==> config.mk <==
export PLATFORM = asap7
export DESIGN_NAME = hamming_serializer
export DESIGN_NICKNAME = d
export VERILOG_FILES = /design/src/rtl/hamming_fsk_pkg.sv /design/src/rtl/hamming74_enc.sv /design/src/rtl/hamming_serializer.sv
export SDC_FILE = /design/constraint.sdc
export NUM_CORES = 1
export LEC_CHECK = 0
export BUFFER_PORTS_ARGS = -buffer_cell BUFx2_ASAP7_75t_R
export CAP_MARGIN = 15
export CORE_MARGIN = 1
export CORE_UTILIZATION = 50
export CORNER = WC
export CTS_CLUSTER_DIAMETER = 8
export DETAILED_ROUTE_END_ITERATION = 16
export PLACE_DENSITY = 0.74
export REMOVE_ABC_BUFFERS = 1
export SYNTH_ARGS = -nofsm -noshare
export SYNTH_HDL_FRONTEND = slang
export SYNTH_SLANG_ARGS = --single-unit
==> constraint.sdc <==
# times in ps, capacitances in fF
create_clock -name clk -period 1075 [get_ports clk]
set_clock_uncertainty 10 [all_clocks]
set_input_delay 107.5 -clock clk [delete_from_list [all_inputs] [get_ports clk]]
set_output_delay 107.5 -clock clk [all_outputs]
set_load 0.5 [all_outputs]
==> src/rtl/hamming_fsk_pkg.sv <==
`default_nettype none
// ============================================================================
// Module      : hamming_fsk_pkg
// Description : Shared types and constants for the Hamming/FSK transmit path.
// Revision    : 1.0 - initial release
// ============================================================================
package hamming_fsk_pkg;

  // Codeword and data widths for Hamming(7,4)
  localparam int CODE_W = 7;
  localparam int DATA_W = 4;

  // Clock cycles in one period of the slow FSK carrier; a coded bit must
  // span a whole number of these so the encoder emits complete cycles
  localparam int CARRIER_SLOW_CLKS = 16;

  // Serializer control states
  typedef enum logic [1:0] {
    IDLE = 2'd0,
    SEND = 2'd1,
    GAP  = 2'd2
  } state_t;

endpackage
`default_nettype wire

==> src/rtl/hamming74_enc.sv <==
`default_nettype none
// ============================================================================
// Module      : hamming74_enc
// Description : Combinational Hamming(7,4) encoder. Output bit [6] is
//               codeword position 1 (first transmitted), bit [0] is position 7.
// Revision    : 1.0 - initial release
// ============================================================================
module hamming74_enc
  import hamming_fsk_pkg::*;
(
  input  logic [DATA_W-1:0] data,
  output logic [CODE_W-1:0] code
);

  logic w_d1, w_d2, w_d3, w_d4;
  logic w_p1, w_p2, w_p3;

  assign w_d1 = data[3];
  assign w_d2 = data[2];
  assign w_d3 = data[1];
  assign w_d4 = data[0];

  // Each parity bit covers the three data bits sharing its position bit
  assign w_p1 = w_d1 ^ w_d2 ^ w_d4;
  assign w_p2 = w_d1 ^ w_d3 ^ w_d4;
  assign w_p3 = w_d2 ^ w_d3 ^ w_d4;

  // Positions 1..7 = p1 p2 d1 p3 d2 d3 d4, position 1 in the MSB
  assign code = {w_p1, w_p2, w_d1, w_p3, w_d2, w_d3, w_d4};

endmodule
`default_nettype wire

==> src/rtl/hamming_serializer.sv <==
`default_nettype none
// ============================================================================
// Module      : hamming_serializer
// Description : Accepts a nibble over valid/ready, Hamming(7,4)-encodes it and
//               shifts the codeword out on codein, one bit per BIT_CLKS cycles,
//               with sending framing the 7 bits and an optional idle gap after.
// Revision    : 1.0 - initial release
// ============================================================================
module hamming_serializer
  import hamming_fsk_pkg::*;
#(
  parameter int BIT_CLKS = 16,
  parameter int GAP_CLKS = 16
) (
  input  logic              clk,
  input  logic              reset,
  input  logic [DATA_W-1:0] data_in,
  input  logic              data_valid,
  output logic              data_ready,
  output logic              codein,
  output logic              sending,
  output logic              frame_done
);

  localparam int CLK_W = $clog2(BIT_CLKS);
  localparam int GAP_W = (GAP_CLKS > 1) ? $clog2(GAP_CLKS) : 1;

  localparam logic [CLK_W-1:0] C_BIT_LAST  = CLK_W'(BIT_CLKS - 1);
  localparam logic [GAP_W-1:0] C_GAP_LAST  = GAP_W'((GAP_CLKS > 0) ? GAP_CLKS - 1 : 0);
  localparam logic [2:0]       C_LAST_SLOT = 3'(CODE_W - 1);

  // A coded bit must last a whole number of slow-carrier periods
  generate
    if ((BIT_CLKS < CARRIER_SLOW_CLKS) || ((BIT_CLKS % CARRIER_SLOW_CLKS) != 0)) begin : g_bad_bit_clks
      $error("hamming_serializer: BIT_CLKS must be a non-zero multiple of %0d", CARRIER_SLOW_CLKS);
    end
  endgenerate

  state_t            r_state,   w_state_nxt;
  logic [CODE_W-1:0] r_shift,   w_shift_nxt;
  logic [CLK_W-1:0]  r_clk_cnt, w_clk_cnt_nxt;
  logic [2:0]        r_bit_cnt, w_bit_cnt_nxt;
  logic [GAP_W-1:0]  r_gap_cnt, w_gap_cnt_nxt;
  logic [CODE_W-1:0] w_code;
  logic              w_accept;

  hamming74_enc u_enc (
    .data (data_in),
    .code (w_code)
  );

  assign w_accept = data_valid && data_ready;

  // Next-state, counter and shift-register logic
  always_comb begin
    w_state_nxt   = r_state;
    w_shift_nxt   = r_shift;
    w_clk_cnt_nxt = r_clk_cnt;
    w_bit_cnt_nxt = r_bit_cnt;
    w_gap_cnt_nxt = r_gap_cnt;
    case (r_state)
      IDLE: begin
        if (w_accept) begin
          w_state_nxt   = SEND;
          w_shift_nxt   = w_code;
          w_clk_cnt_nxt = '0;
          w_bit_cnt_nxt = '0;
        end
      end
      SEND: begin
        if (r_clk_cnt == C_BIT_LAST) begin
          w_clk_cnt_nxt = '0;
          if (r_bit_cnt == C_LAST_SLOT) begin
            // Last bit done: always leave SEND so sending drops for a cycle
            w_bit_cnt_nxt = '0;
            w_shift_nxt   = '0;
            w_gap_cnt_nxt = '0;
            w_state_nxt   = (GAP_CLKS == 0) ? IDLE : GAP;
          end else begin
            w_bit_cnt_nxt = r_bit_cnt + 3'd1;
            w_shift_nxt   = {r_shift[CODE_W-2:0], 1'b0};
          end
        end else begin
          w_clk_cnt_nxt = r_clk_cnt + CLK_W'(1);
        end
      end
      GAP: begin
        if (r_gap_cnt == C_GAP_LAST) begin
          w_gap_cnt_nxt = '0;
          w_state_nxt   = IDLE;
        end else begin
          w_gap_cnt_nxt = r_gap_cnt + GAP_W'(1);
        end
      end
      default: begin
        w_state_nxt = IDLE;
      end
    endcase
  end

  // State, counters and registered outputs decoded from the next state
  always_ff @(posedge clk) begin
    if (reset) begin
      r_state    <= IDLE;
      r_shift    <= '0;
      r_clk_cnt  <= '0;
      r_bit_cnt  <= '0;
      r_gap_cnt  <= '0;
      data_ready <= 1'b0;
      codein     <= 1'b0;
      sending    <= 1'b0;
      frame_done <= 1'b0;
    end else begin
      r_state    <= w_state_nxt;
      r_shift    <= w_shift_nxt;
      r_clk_cnt  <= w_clk_cnt_nxt;
      r_bit_cnt  <= w_bit_cnt_nxt;
      r_gap_cnt  <= w_gap_cnt_nxt;
      data_ready <= (w_state_nxt == IDLE);
      sending    <= (w_state_nxt == SEND);
      codein     <= (w_state_nxt == SEND) && w_shift_nxt[CODE_W-1];
      frame_done <= (w_state_nxt == SEND) && (w_bit_cnt_nxt == C_LAST_SLOT)
                    && (w_clk_cnt_nxt == C_BIT_LAST);
    end
  end

endmodule
`default_nettype wire

---- Word-level counts from Yosys, hierarchy flattened ----
Index checks and enable logic that the tools add are counted.
word-level totals
  input port bits ......................... 7
  output and inout bits ................... 4
  flip-flop bits (word level) ............. 24
  logic and storage cells ................. 60
operators by class
  muxes and demuxes ....................... 20
  equality and inequality tests ........... 11
  add/sub/neg operators ................... 3
  bitwise logic cells ..................... 6
  reduce and logical (&&, ||, !) cells .... 10
operators with widths
  operator             number
  $mux 7               3
  $mux 4               5
  $pmux 4 s2           2
  $pmux 7 s2           1
  $eq 4x4->1 const B   3
  $mux 3               3
  $add 4x1->4 const B  2
  $mux 2               4
  $eq 3x3->1 const B   2
  $ne 2x2->1 const B   3
  $pmux 2 s3           1
  $pmux 3 s2           1
  $reduce_and 3->1     2
  $xor 1x1->1          6
  $eq 2x1->1 const B   2
  $logic_and 1x1->1    4
  $logic_not 2->1      2
  $reduce_bool 2->1    2
  $add 3x1->3 const B  1
  $eq 2x2->1 const B   1

---- Logic depth before layout (Yosys ltp) ----
Gate-level depths: netlist (run 1).
  word-level depth ........................ 7
  gate-level depth with buffers ........... 6
  mapped depth without buffers ............ 5

---- Hierarchy ----
From an unflattened synthesis (run 1), not the netlist that was laid out.
unflattened totals
  cell total of the unflattened synthesis .. 138
  area total of the unflattened synthesis .. 18.152 sq um
modules (own cells, without submodules)
  module              instances  area an instance (sq um)  seq. area each (sq um)  cells each
  hamming_serializer  1          16.767                    6.707                   126
  hamming74_enc       1          1.385                     0.000                   12

---- Least setup slack after synthesis (run 1) ----
OpenSTA, ideal clock, no wires.
  path kind ............................... register -> register
  start ................................... register r_clk_cnt[2]
  end ..................................... register frame_done
  cell stages (with the launch flop) ...... 6
  setup slack ............................. 667.9 ps
  clock period less this slack ............ 407.1 ps
  buffers on the path ..................... 0
  data arrival time ....................... 367.1 ps
  library setup time ...................... 30.0 ps
  cell sequence ........................... DFFHQNx1 OR4x1 OR3x1 NAND2x2 OA21x2 AND4x2
on the way
  longest elaborated chain between the ends .. 6
  elaborated cells on any way between the ends .. 14
  those cells by class .................... add/sub (1); eq/ne (4); mux (7); reduce/logical (2)
RTL lines
  what                                                                 line                       source
  start: declaration                                                   hamming_serializer.sv:41   logic [CLK_W-1:0] r_clk_cnt, w_clk_cnt_nxt;
  start signal: assignment                                             hamming_serializer.sv:116  r_clk_cnt <= w_clk_cnt_nxt;
  parallel branches: the longest is 5 deep, another holds $add 4x1->4  n/a
  $logic_and 1x1->1 *                                                  hamming_serializer.sv:123  && (w_clk_cnt_nxt == C_BIT_LAST);
  end signal: assignment                                               hamming_serializer.sv:122  frame_done <= (w_state_nxt == SEND) && (w_bit_cnt_nxt == C_LAST_SLOT)
  end: declaration                                                     hamming_serializer.sv:22   output logic frame_done
Every way passes the cells marked *.
A chain may end at the register's enable or synchronous reset.

==> results of run 1 <==
[cells by family after synthesis]
kind of cell | after synthesis
simple gates | 47
xor+xnor | 6
compound gates | 39
buf+inv | 22
flops | 23
[per-layer routing]
layer | routed length (um) | GRT usage (%) | vias to the layer above
M7 | 0 | 0 | -
M6 | 0 | 0 | 0
M5 | 9 | 2.80 | 0
M4 | 25 | 1.64 | 10
M3 | 138 | 11.7 | 67
M2 | 124 | 14.8 | 634
M1 | - | - | 497
[worst max-delay path, stage by stage (launching register included)]
cell,delay (ps)
DFFHQNx1,137
INVx2,40
OR4x2,87
NAND2x2,45
OA21x2,47
AND4x2,51
[placed cells by master, fill, tap and decap left out, types with 2 or more instances in the layout]
master	count
AO21x1	9
AOI21x1	7
OR5x1	2
OA21x2	9
DFFHQNx1	23
NOR2x1	5
NOR3x1	2
OA211x2	4
BUFx2	14
AOI211x1	5
INVx1	17
OR2x2	2
OR4x1	2
AND3x1	3
XNOR2x2	5
OR3x1	10
AND2x2	6
NAND2x1	10
AO32x1	2
[power by group]
group / leakage, nW / internal, mW / switching, mW
logic: 164 / 0.00273 / 0.00276
registers: 59.5 / 0.0209 / 0.000665
clock network: 3.77 / 0.00296 / 0.00582
[flip-flops by register name, summed over array words and instances, names as in the netlist]
signal,flops
r_shift,7
r_gap_cnt,4
codein,1
r_state,1
frame_done,1
r_bit_cnt,3
r_clk_cnt,4
data_ready,1
sending,1
[metrics by stage]
step / std cells / hold slack, ps / util, % / total power, mW / worst slack, ps
after floorplan: 133 / 70.3 / - / 0.0266 / 668
after global placement: 185 / 76.3 / 57.7 / 0.0280 / 655
after detailed placement: 185 / 77.8 / 57.7 / 0.0280 / 647
after CTS: 189 / 77.1 / 58.6 / 0.0362 / 638
after global routing: 189 / 80.6 / 58.6 / 0.0370 / 627
final: 189 / 77.7 / 58.6 / 0.0360 / 639
[worst paths after layout]
path	cells after the start	start	slack (ps)	end
setup reg to reg	5	sending	639	frame_done
hold reg to reg	1	r_shift[5]	78	r_shift[5]
setup / recovery	5	sending	639	frame_done
hold / removal	1	r_shift[5]	78	r_shift[5]
[cell type report]
class	instances	area share [%]
Timing Repair Buffer	10	3.70
Clock buffer	4	1.48
Sequential cell	23	34.0
Inverter	18	4.07
Tap cell	42	6.21
Multi-Input combinational cell	92	50.6
==> flow_summary_export.csv, run 1 <==
group,metric,value,unit
status,status,"finished, final reports clean",
synth,yosys-top-cells-area,"DFFHQNx1 (38%), OA21x2 (5.1%), AOI211x1 (4.9%), NAND2x1 (4.9%), OR3x1 (4.9%)",
run,maxCapViolCount,0,
clock_tree,htreeDepth,1,
clock_tree,cts_root_buffer,"BUFx2",
sta,slew_headroom,55.7,%
detailed_routing,drc,0,
worst_setup_path,arrival,478,ps
detailed_routing,wl_per_cell,1.58,um
final_layout,seqCellArea,6.71,sq um
clock_tree,cts_setup_buffers,0,
synth,yosys.area_share.adder,0,%
pwr,p_per_area,1830,mW/mm^2
synth,synth_xor_area_share,5.39,%
place,placed_cell_area,19.4,sq um
clock_tree,clock_sinks,23,
final_layout,nets,155,
clock_tree,path_clk_slew,58,ps
pwr,vdd.ir_drop.worst,557,uV
die,die_w,7.97,um
clock_tree,cts_resized,0,
final_layout,n_antenna_cell,0,
sta,hold_viol_final,0,
die,fp-row-count,21,
worst_setup_path,critPathKind,"flop to flop",
synth,synth_comb_area_leader,"compound AO/OA/AOI/OAI gates",
synth,synth_cell_types,30,
die,dieArea,63.6,sq um
synth,synth.avg_cell_area,0.130,sq um
sta,setup_violations,0,
final_layout,multi_input_area,9.97,sq um
detailed_routing,via_count,1208,
sta,min_period,436,ps
detailed_routing,viasPerCell,6.39,
detailed_routing,drt-total-wl,298,um
grt,grt.total_usage,6.28,%
clock_tree,cts_made_buffers,3,
synth,synthFlopType,"DFFHQNx1",
worst_setup_path,required,1117,ps
detailed_routing,drt_iter0_markers,18,
synth,yosys_warnings,1,
clock_tree,postCtsHoldBufs,0,
final_layout,layout-drive-gt1-share,31.3,%
sta,finalCritPeriodShare,40.5,%
worst_setup_path,start_kind,"flop",
synth,ys_seq_elements,23,
place,place.gp.congestion,0.481,
place,dpl.hpwl,221,um
synth,synth_most_common_cell,"DFFHQNx1",
synth,synthCells,137,
synth,synthSimpleGateAreaFrac,25.2,%
detailed_routing,firstDrtPassIters,2,
die,io_pins,11,
grt,grt_pass1_vias,1093,
die,start_util,53.0,%
sta,worst_pin_slew,142,ps
grt,grt_overflow_total,0,
synth,syn_area,17.8,sq um
grt,grt_max_degree,19,
min_path,min_path_type,"flop to flop",
die,fp.coreArea,33.7,sq um
sta,slew_viol_final,0,
final_layout,fin_area,19.7,sq um
synth,async_reset_ff_share,0,%
die,die_y,7.97,um
sta,rsz0062_at_grt,"false",
place,portBuffers,10,
clock_tree,clockBufferDepth,2,
synth,synthTopCellsByCount,"DFFHQNx1 (23), INVx1 (17), NAND2x1 (10), OR3x1 (10)",
sta,setup_tns,0,ps
worst_setup_path,crit_fanout,9,
sta,timing.fmax,2290,MHz
synth,synth_compound_area_share,25.2,%
synth,yosysSeqAreaShare,37.6,%
synth,yosysTopAreaCell,"DFFHQNx1",
detailed_routing,ant_nets,0,
clock_tree,clk_latency,72,ps
worst_setup_path,crit_path_end_kind,"flop",
final_layout,area.growth.synth_to_final,10.5,%
final_layout,nFillCells,179,
grt,grt_pass1_wl,485,um
pwr,power_leakage,227,nW
clock_tree,cts_tree,"done",
synth,yosys.area.top_type_share,37.6,%
Power figures use the tool's default switching activity.
==> inputs of run 2 (changes only) <==
--- a/config.mk
+++ b/config.mk
@@ -5,6 +5,7 @@
 export SDC_FILE = /design/constraint.sdc
 export NUM_CORES = 1
 export LEC_CHECK = 0
+export ABC_AREA = 1
 export BUFFER_PORTS_ARGS = -buffer_cell BUFx2_ASAP7_75t_R
 export CAP_MARGIN = 15
 export CORE_MARGIN = 1
@@ -12,7 +13,7 @@
 export CORNER = WC
 export CTS_CLUSTER_DIAMETER = 8
 export DETAILED_ROUTE_END_ITERATION = 16
-export PLACE_DENSITY = 0.74
+export PLACE_DENSITY = 0.77
 export REMOVE_ABC_BUFFERS = 1
 export SYNTH_ARGS = -nofsm -noshare
 export SYNTH_HDL_FRONTEND = slang
==> constraint.sdc (replaced) <==
# times in ps, capacitances in fF
create_clock -name clk -period 359 [get_ports clk]
set_clock_uncertainty 10 [all_clocks]
set_input_delay 35.9 -clock clk [delete_from_list [all_inputs] [get_ports clk]]
set_output_delay 35.9 -clock clk [all_outputs]
set_load 0.5 [all_outputs]
==> flow_summary_export.csv, run 2 <==
group,metric,value,unit
status,status,"finished, final reports clean",
worst_setup_path,timing.rr.start,"r_state[1]",
clock_tree,clock_sinks,23,
final_layout,top_regs,"r_shift (7), r_clk_cnt (4), r_gap_cnt (4)",
run,maxCapViolCount,0,
detailed_routing,firstDrtPassIters,2,
worst_setup_path,worst_path_largest_cell_delay,126,ps
sta,min_period,353,ps
sta,slew_headroom,67.8,%
worst_setup_path,crit_slowest_cell,"DFFHQNx1",
detailed_routing,viasPerCell,5.56,
die,die_w,8.37,um
min_path,whs_endpoint,"r_shift[0]",
worst_setup_path,worst-path-buf-inv,2,
sta,rsz0062_at_grt,"true",
sta,setup_violations,0,
worst_setup_path,worstPathCellList,"INVx3 -> NOR2x2 -> BUFx3 -> OAI21x1 -> NOR2x1 -> AOI22x1 -> AOI21x1",
min_path,whs_path_depth,3,
synth,yosys.area.top_type_share,33.1,%
synth,synthCells,165,
clock_tree,cts_made_buffers,3,
sta,setup_tns,0,ps
worst_setup_path,arrival,394,ps
worst_setup_path,required,400,ps
final_layout,largest_reg_flops,7,
die,fp-row-count,23,
detailed_routing,drt-total-wl,322,um
die,fp.coreArea,39.2,sq um
sta,timing.fmax,2830,MHz
worst_setup_path,reg2reg_to,"r_shift[2]",
worst_setup_path,rr_worst_depth,7,
grt,grt_pass1_wl,567,um
grt,grt.total_usage,6.34,%
worst_setup_path,ff2ff_setup_slack,6,ps
detailed_routing,wl_per_cell,1.28,um
final_layout,final_common_cell,"BUFx2",
worst_setup_path,critPathKind,"flop to flop",
min_path,min_path_type,"input port to flop",
worst_setup_path,start_kind,"flop",
clock_tree,clk_latency,73,ps
place,portBuffers,10,
clock_tree,cts_root_buffer,"BUFx2",
clock_tree,htreeDepth,1,
final_layout,area.growth.synth_to_final,22.2,%
synth,ys_seq_elements,23,
synth,synth_most_common_cell,"INVx1",
clock_tree,path_clk_slew,63,ps
grt,grt_pass1_vias,1394,
detailed_routing,drt_iter0_markers,7,
synth,synth.avg_cell_area,0.123,sq um
min_path,min_from,"data_in[0]",
synth,yosys_warnings,1,
sta,worst_pin_slew,103,ps
place,place.gp.congestion,0.478,
die,dieArea,70.0,sq um
clock_tree,cts_tree,"done",
sta,slew_viol_final,0,
die,die_y,8.37,um
pwr,vdd.ir_drop.worst,2090,uV
synth,synthFlopType,"DFFHQNx1",
synth,yosysTopAreaCell,"DFFHQNx1",
sta,worst_slack,5.56,ps
detailed_routing,m2_length,126,um
grt,grt_max_degree,14,
sta,finalCritPeriodShare,98.5,%
final_layout,layout-drive-gt1-share,36.6,%
synth,yosysSeqAreaShare,33.1,%
place,dpl.hpwl,271,um
synth,yosys-top-cells-area,"DFFHQNx1 (33%), NOR2x1 (8.6%), AOI21x1 (8.1%), NAND2x1 (7.8%), OAI21x1 (6.3%)",
final_layout,nets,213,
synth,synthTopCellsByCount,"INVx1 (24), DFFHQNx1 (23), NOR2x1 (20), NAND2x1 (18), AOI21x1 (14)",
detailed_routing,dr.max_layer_used,"M5",
detailed_routing,ant_nets,0,
synth,synth_cell_types,24,
sta,hold_viol_final,0,
clock_tree,clockBufferDepth,2,
final_layout,layout_common_cells,"BUFx2 (39), INVx1 (23), DFFHQNx1 (23)",
worst_setup_path,cpLargestDelayFamily,"flip-flops",
pwr,p_per_area,5660,mW/mm^2
final_layout,top_register,"r_shift",
pwr,power_leakage,302,nW
final_layout,n_antenna_cell,0,
detailed_routing,dr_wl_m4,17,um
detailed_routing,drc,0,
grt,grt_overflow_total,0,
detailed_routing,via_count,1395,
die,start_util,51.7,%
place,dp_slack,3.01,ps
worst_setup_path,crit_path_end_kind,"flop",
detailed_routing,wl_m3,170,um
synth,async_reset_ff_share,0,%
worst_setup_path,crit_fanout,5,
die,io_pins,11,
synth,syn_area,20.3,sq um
-- run 2: cell types whose count changed after synthesis, moves of 7 or more --
cell / previous run / this run
OAI21x1: 1 / 11
OR3x1: 10 / 3
NOR2x1: 5 / 20
NAND2x1: 10 / 18
INVx1: 17 / 24
AOI21x1: 7 / 14
-- run 2: worst max-delay path by stage --
stage                     slack, ps            to         start  depth (start not counted)
after floorplan                 -29  r_gap_cnt[3]  r_clk_cnt[0]                          7
after global placement            9  r_gap_cnt[3]    r_state[1]                          6
after detailed placement          3  r_gap_cnt[3]    r_state[1]                          6
after CTS                         2  r_gap_cnt[3]    r_state[1]                          6
after global routing             -9    frame_done    r_state[1]                          7
final                             6    r_shift[2]    r_state[1]                          7
-- run 2: worst register-to-register path: stages (launching register included) --
cell and delay, ps:
DFFHQNx1 126, INVx3 29, NOR2x2 27, BUFx3 34, OAI21x1 22, NOR2x1 38, AOI22x1 26, AOI21x1 21
-- run 2: routing by layer --
metal	global-route usage, %	up-vias
M3	14.3	47
M1	-	601
M5	1.65	0
M7	0	-
M4	1.51	12
M6	0	0
M2	13.0	735
-- run 2: stage by stage --
step	instance area, sq um	power [mW]	std cells	hold slack [ps]	util, %
CTS	24.6	0.140	249	5.51	62.6
detailed placement	23.6	0.105	239	69.8	60.3
global placement	23.6	0.105	239	68.3	60.3
finish	24.8	0.140	251	6.24	63.2
global route	24.8	0.145	251	3.22	63.2
floorplan	20.0	0.0957	161	17.2	-
-- run 2: area by class of cell --
| cell class | count | area [sq um] |
|---|---|---|
| clock buffer | 4 | 0.423 |
| fill | 223 | 14.4 |
| inverter | 26 | 1.20 |
| multi-input combinational | 113 | 12.2 |
| sequential | 23 | 6.71 |
| tap | 46 | 1.34 |
| timing repair buffer | 39 | 2.89 |
-- run 2: cells by family after synthesis --
group,after synthesis,synth area share (%)
xor+xnor,6,4.74
flops,23,33.1
simple gates,67,33.0
buf+inv,30,7.33
compound gates,39,21.9
-- run 2: power by group --
group | switching, mW | internal (mW) | leakage, nW | total, mW
registers | 0.00212 | 0.0646 | 59.4 | 0.0668
logic | 0.0222 | 0.0168 | 236 | 0.0393
clock network | 0.0182 | 0.0159 | 7.07 | 0.0341
total | 0.0425 | 0.0974 | 302 | 0.140
-- run 2: repair_timing --
action                                  in CTS  in global routing
pin swaps                                    2                  4
hold buffers                                 3                  0
cloned                                       1                  0
resized for setup                            2                  3
endpoints found under the setup margin       6                 11
endpoints found under the hold margin        6                  0
setup buffers                                2                  2
==> inputs of run 3 (changes only) <==
--- a/config.mk
+++ b/config.mk
@@ -8,6 +8,7 @@
 export ABC_AREA = 1
 export BUFFER_PORTS_ARGS = -buffer_cell BUFx2_ASAP7_75t_R
 export CAP_MARGIN = 15
+export CORE_ASPECT_RATIO = 1.1
 export CORE_MARGIN = 1
 export CORE_UTILIZATION = 50
 export CORNER = WC
@@ -18,3 +19,4 @@
 export SYNTH_ARGS = -nofsm -noshare
 export SYNTH_HDL_FRONTEND = slang
 export SYNTH_SLANG_ARGS = --single-unit
+export TNS_END_PERCENT = 30
==> flow_summary_export.csv, run 3 (synthesized netlist as in run 2, its figures left out) <==
group,metric,value,unit
sta,setup_tns,0,ps
clock_tree,htreeDepth,1,
sta,min_period,353,ps
die,die_y,8.68,um
detailed_routing,drt_iter0_markers,3,
sta,timing.fmax,2830,MHz
worst_setup_path,rr_worst_depth,8,
worst_setup_path,crit_fanout,4,
worst_setup_path,worst_path_largest_cell_delay,99,ps
worst_setup_path,start_kind,"flop",
place,dpl.hpwl,271,um
status,status,"finished, final reports clean",
grt,grt.total_usage,6.24,%
worst_setup_path,worstPathCellList,"BUFx3 -> INVx3 -> AOI21x1 -> BUFx6f -> OA21x2 -> NOR2x1 -> NAND2x1 -> NOR2x1",
clock_tree,clockBufferDepth,2,
sta,slew_headroom,68.9,%
final_layout,top_register,"r_shift",
worst_setup_path,crit_path_end_kind,"flop",
die,fp.coreArea,38.8,sq um
clock_tree,clk_latency,72,ps
sta,setup_violations,0,
final_layout,layout-drive-gt1-share,37.7,%
worst_setup_path,ff2ff_setup_slack,6,ps
place,dpl.cell_count,241,
worst_setup_path,crit_slowest_cell,"DFFHQNx1",
worst_setup_path,critPathKind,"flop to flop",
grt,busiest_layer,"M3",
min_path,whs_path_depth,3,
grt,m4_usage,1.40,%
clock_tree,cts_made_buffers,3,
grt,grt_overflow_total,0,
worst_setup_path,arrival,394,ps
sta,slew_viol_final,0,
grt,grt_pass1_wl,573,um
clock_tree,cts_root_buffer,"BUFx2",
final_layout,nets,220,
grt,grt_use_m3,13.9,%
pwr,vdd.ir_drop.worst,1250,uV
final_layout,final_common_cell,"BUFx2",
grt,grt_max_degree,13,
final_layout,n_antenna_cell,0,
detailed_routing,dr_wl_m4,17,um
worst_setup_path,cp_common_cell,"NOR2x1",
worst_setup_path,cp.depth,8,
final_layout,fin_cells,260,
detailed_routing,m2_length,131,um
detailed_routing,via_count,1452,
die,fp-row-count,24,
final_layout,layout_common_cells,"BUFx2 (46), INVx1 (24), DFFHQNx1 (23)",
sta,hold_viol_final,0,
grt,use_m2,12.8,%
clock_tree,cts_tree,"done",
place,portBuffers,10,
worst_setup_path,required,401,ps
detailed_routing,firstDrtPassIters,2,
pwr,power_leakage,310,nW
detailed_routing,viasPerCell,5.58,
sta,finalCritPeriodShare,98.3,%
worst_setup_path,cpLargestDelayFamily,"flip-flops",
die,start_util,52.2,%
die,dieArea,70.1,sq um
run,maxCapViolCount,0,
final_layout,top_regs,"r_shift (7), r_clk_cnt (4), r_gap_cnt (4)",
detailed_routing,drc,0,
final_layout,largest_reg_flops,7,
detailed_routing,wl_per_cell,1.32,um
clock_tree,path_clk_slew,59,ps
detailed_routing,wl_m3,186,um
grt,grt_pass1_vias,1397,
worst_setup_path,worst-path-buf-inv,3,
place,place.gp.congestion,0.490,
sta,worst_pin_slew,99.7,ps
clock_tree,clock_sinks,23,
die,die_w,8.07,um
detailed_routing,drt-total-wl,342,um
pwr,p_per_area,5400,mW/mm^2
final_layout,area.growth.synth_to_final,24.7,%
min_path,min_path_type,"input port to flop",
detailed_routing,ant_nets,0,
die,io_pins,11,
-- run 3: path summary, 6_finish.rpt --
kind | from | endpoint
hold / removal | data_in[0] | r_shift[0]
setup / recovery | r_state[1] | frame_done
hold reg to reg | r_shift[4] | r_shift[5]
setup reg to reg | r_state[1] | frame_done
-- run 3: per-layer routing --
metal	share of wire (%)	up-vias
M1	-	615
M2	38	791
M3	54	39
M4	5.0	7
M5	1.8	0
M6	0	0
M7	0	-
-- run 3: what timing repair did --
action                                  4_1_cts  5_1_grt
setup buffers                                 1       10
resized for setup                             0        3
hold endpoints to repair                      7        0
gates cloned                                  0        1
hold buffers                                  3        0
endpoints found under the setup margin        4        9
pin swaps                                     0        7
-- run 3: layout make-up --
cell class | instances | area [sq um]
inverter | 26 | 1.18
clock buffer | 4 | 0.292
tap | 48 | 1.40
fill | 199 | 13.6
multi-input combinational | 113 | 12.2
sequential | 23 | 6.71
timing repair buffer | 46 | 3.53
-- run 3: worst min-delay path, delay by kind of cell --
family                 cells  cell delay (ps)
AO/OA/AOI/OAI              1               31
buffers and inverters      1               28
AND/OR/NAND/NOR            1               23
-- run 3: metrics by stage --
stage / cell area (sq um) / worst slack [ps] / total power, mW / utilization, % / hold WS (ps)
floorplan: 20.0 / -29.2 / 0.0957 / - / 17.2
global placement: 23.7 / 2.37 / 0.105 / 61.1 / 68.9
detailed placement: 23.7 / -3.66 / 0.106 / 61.1 / 68.9
CTS: 24.3 / 2.43 / 0.130 / 62.6 / 5.54
global route: 25.3 / -2.34 / 0.141 / 65.1 / 2.46
finish: 25.3 / 6.27 / 0.137 / 65.1 / 5.39
-- run 3: where the power goes --
group	internal (mW)	switching [mW]	leakage (nW)
Combinational	0.0199	0.0232	247
Clock	0.00886	0.0175	3.77
Sequential	0.0646	0.00220	59.4
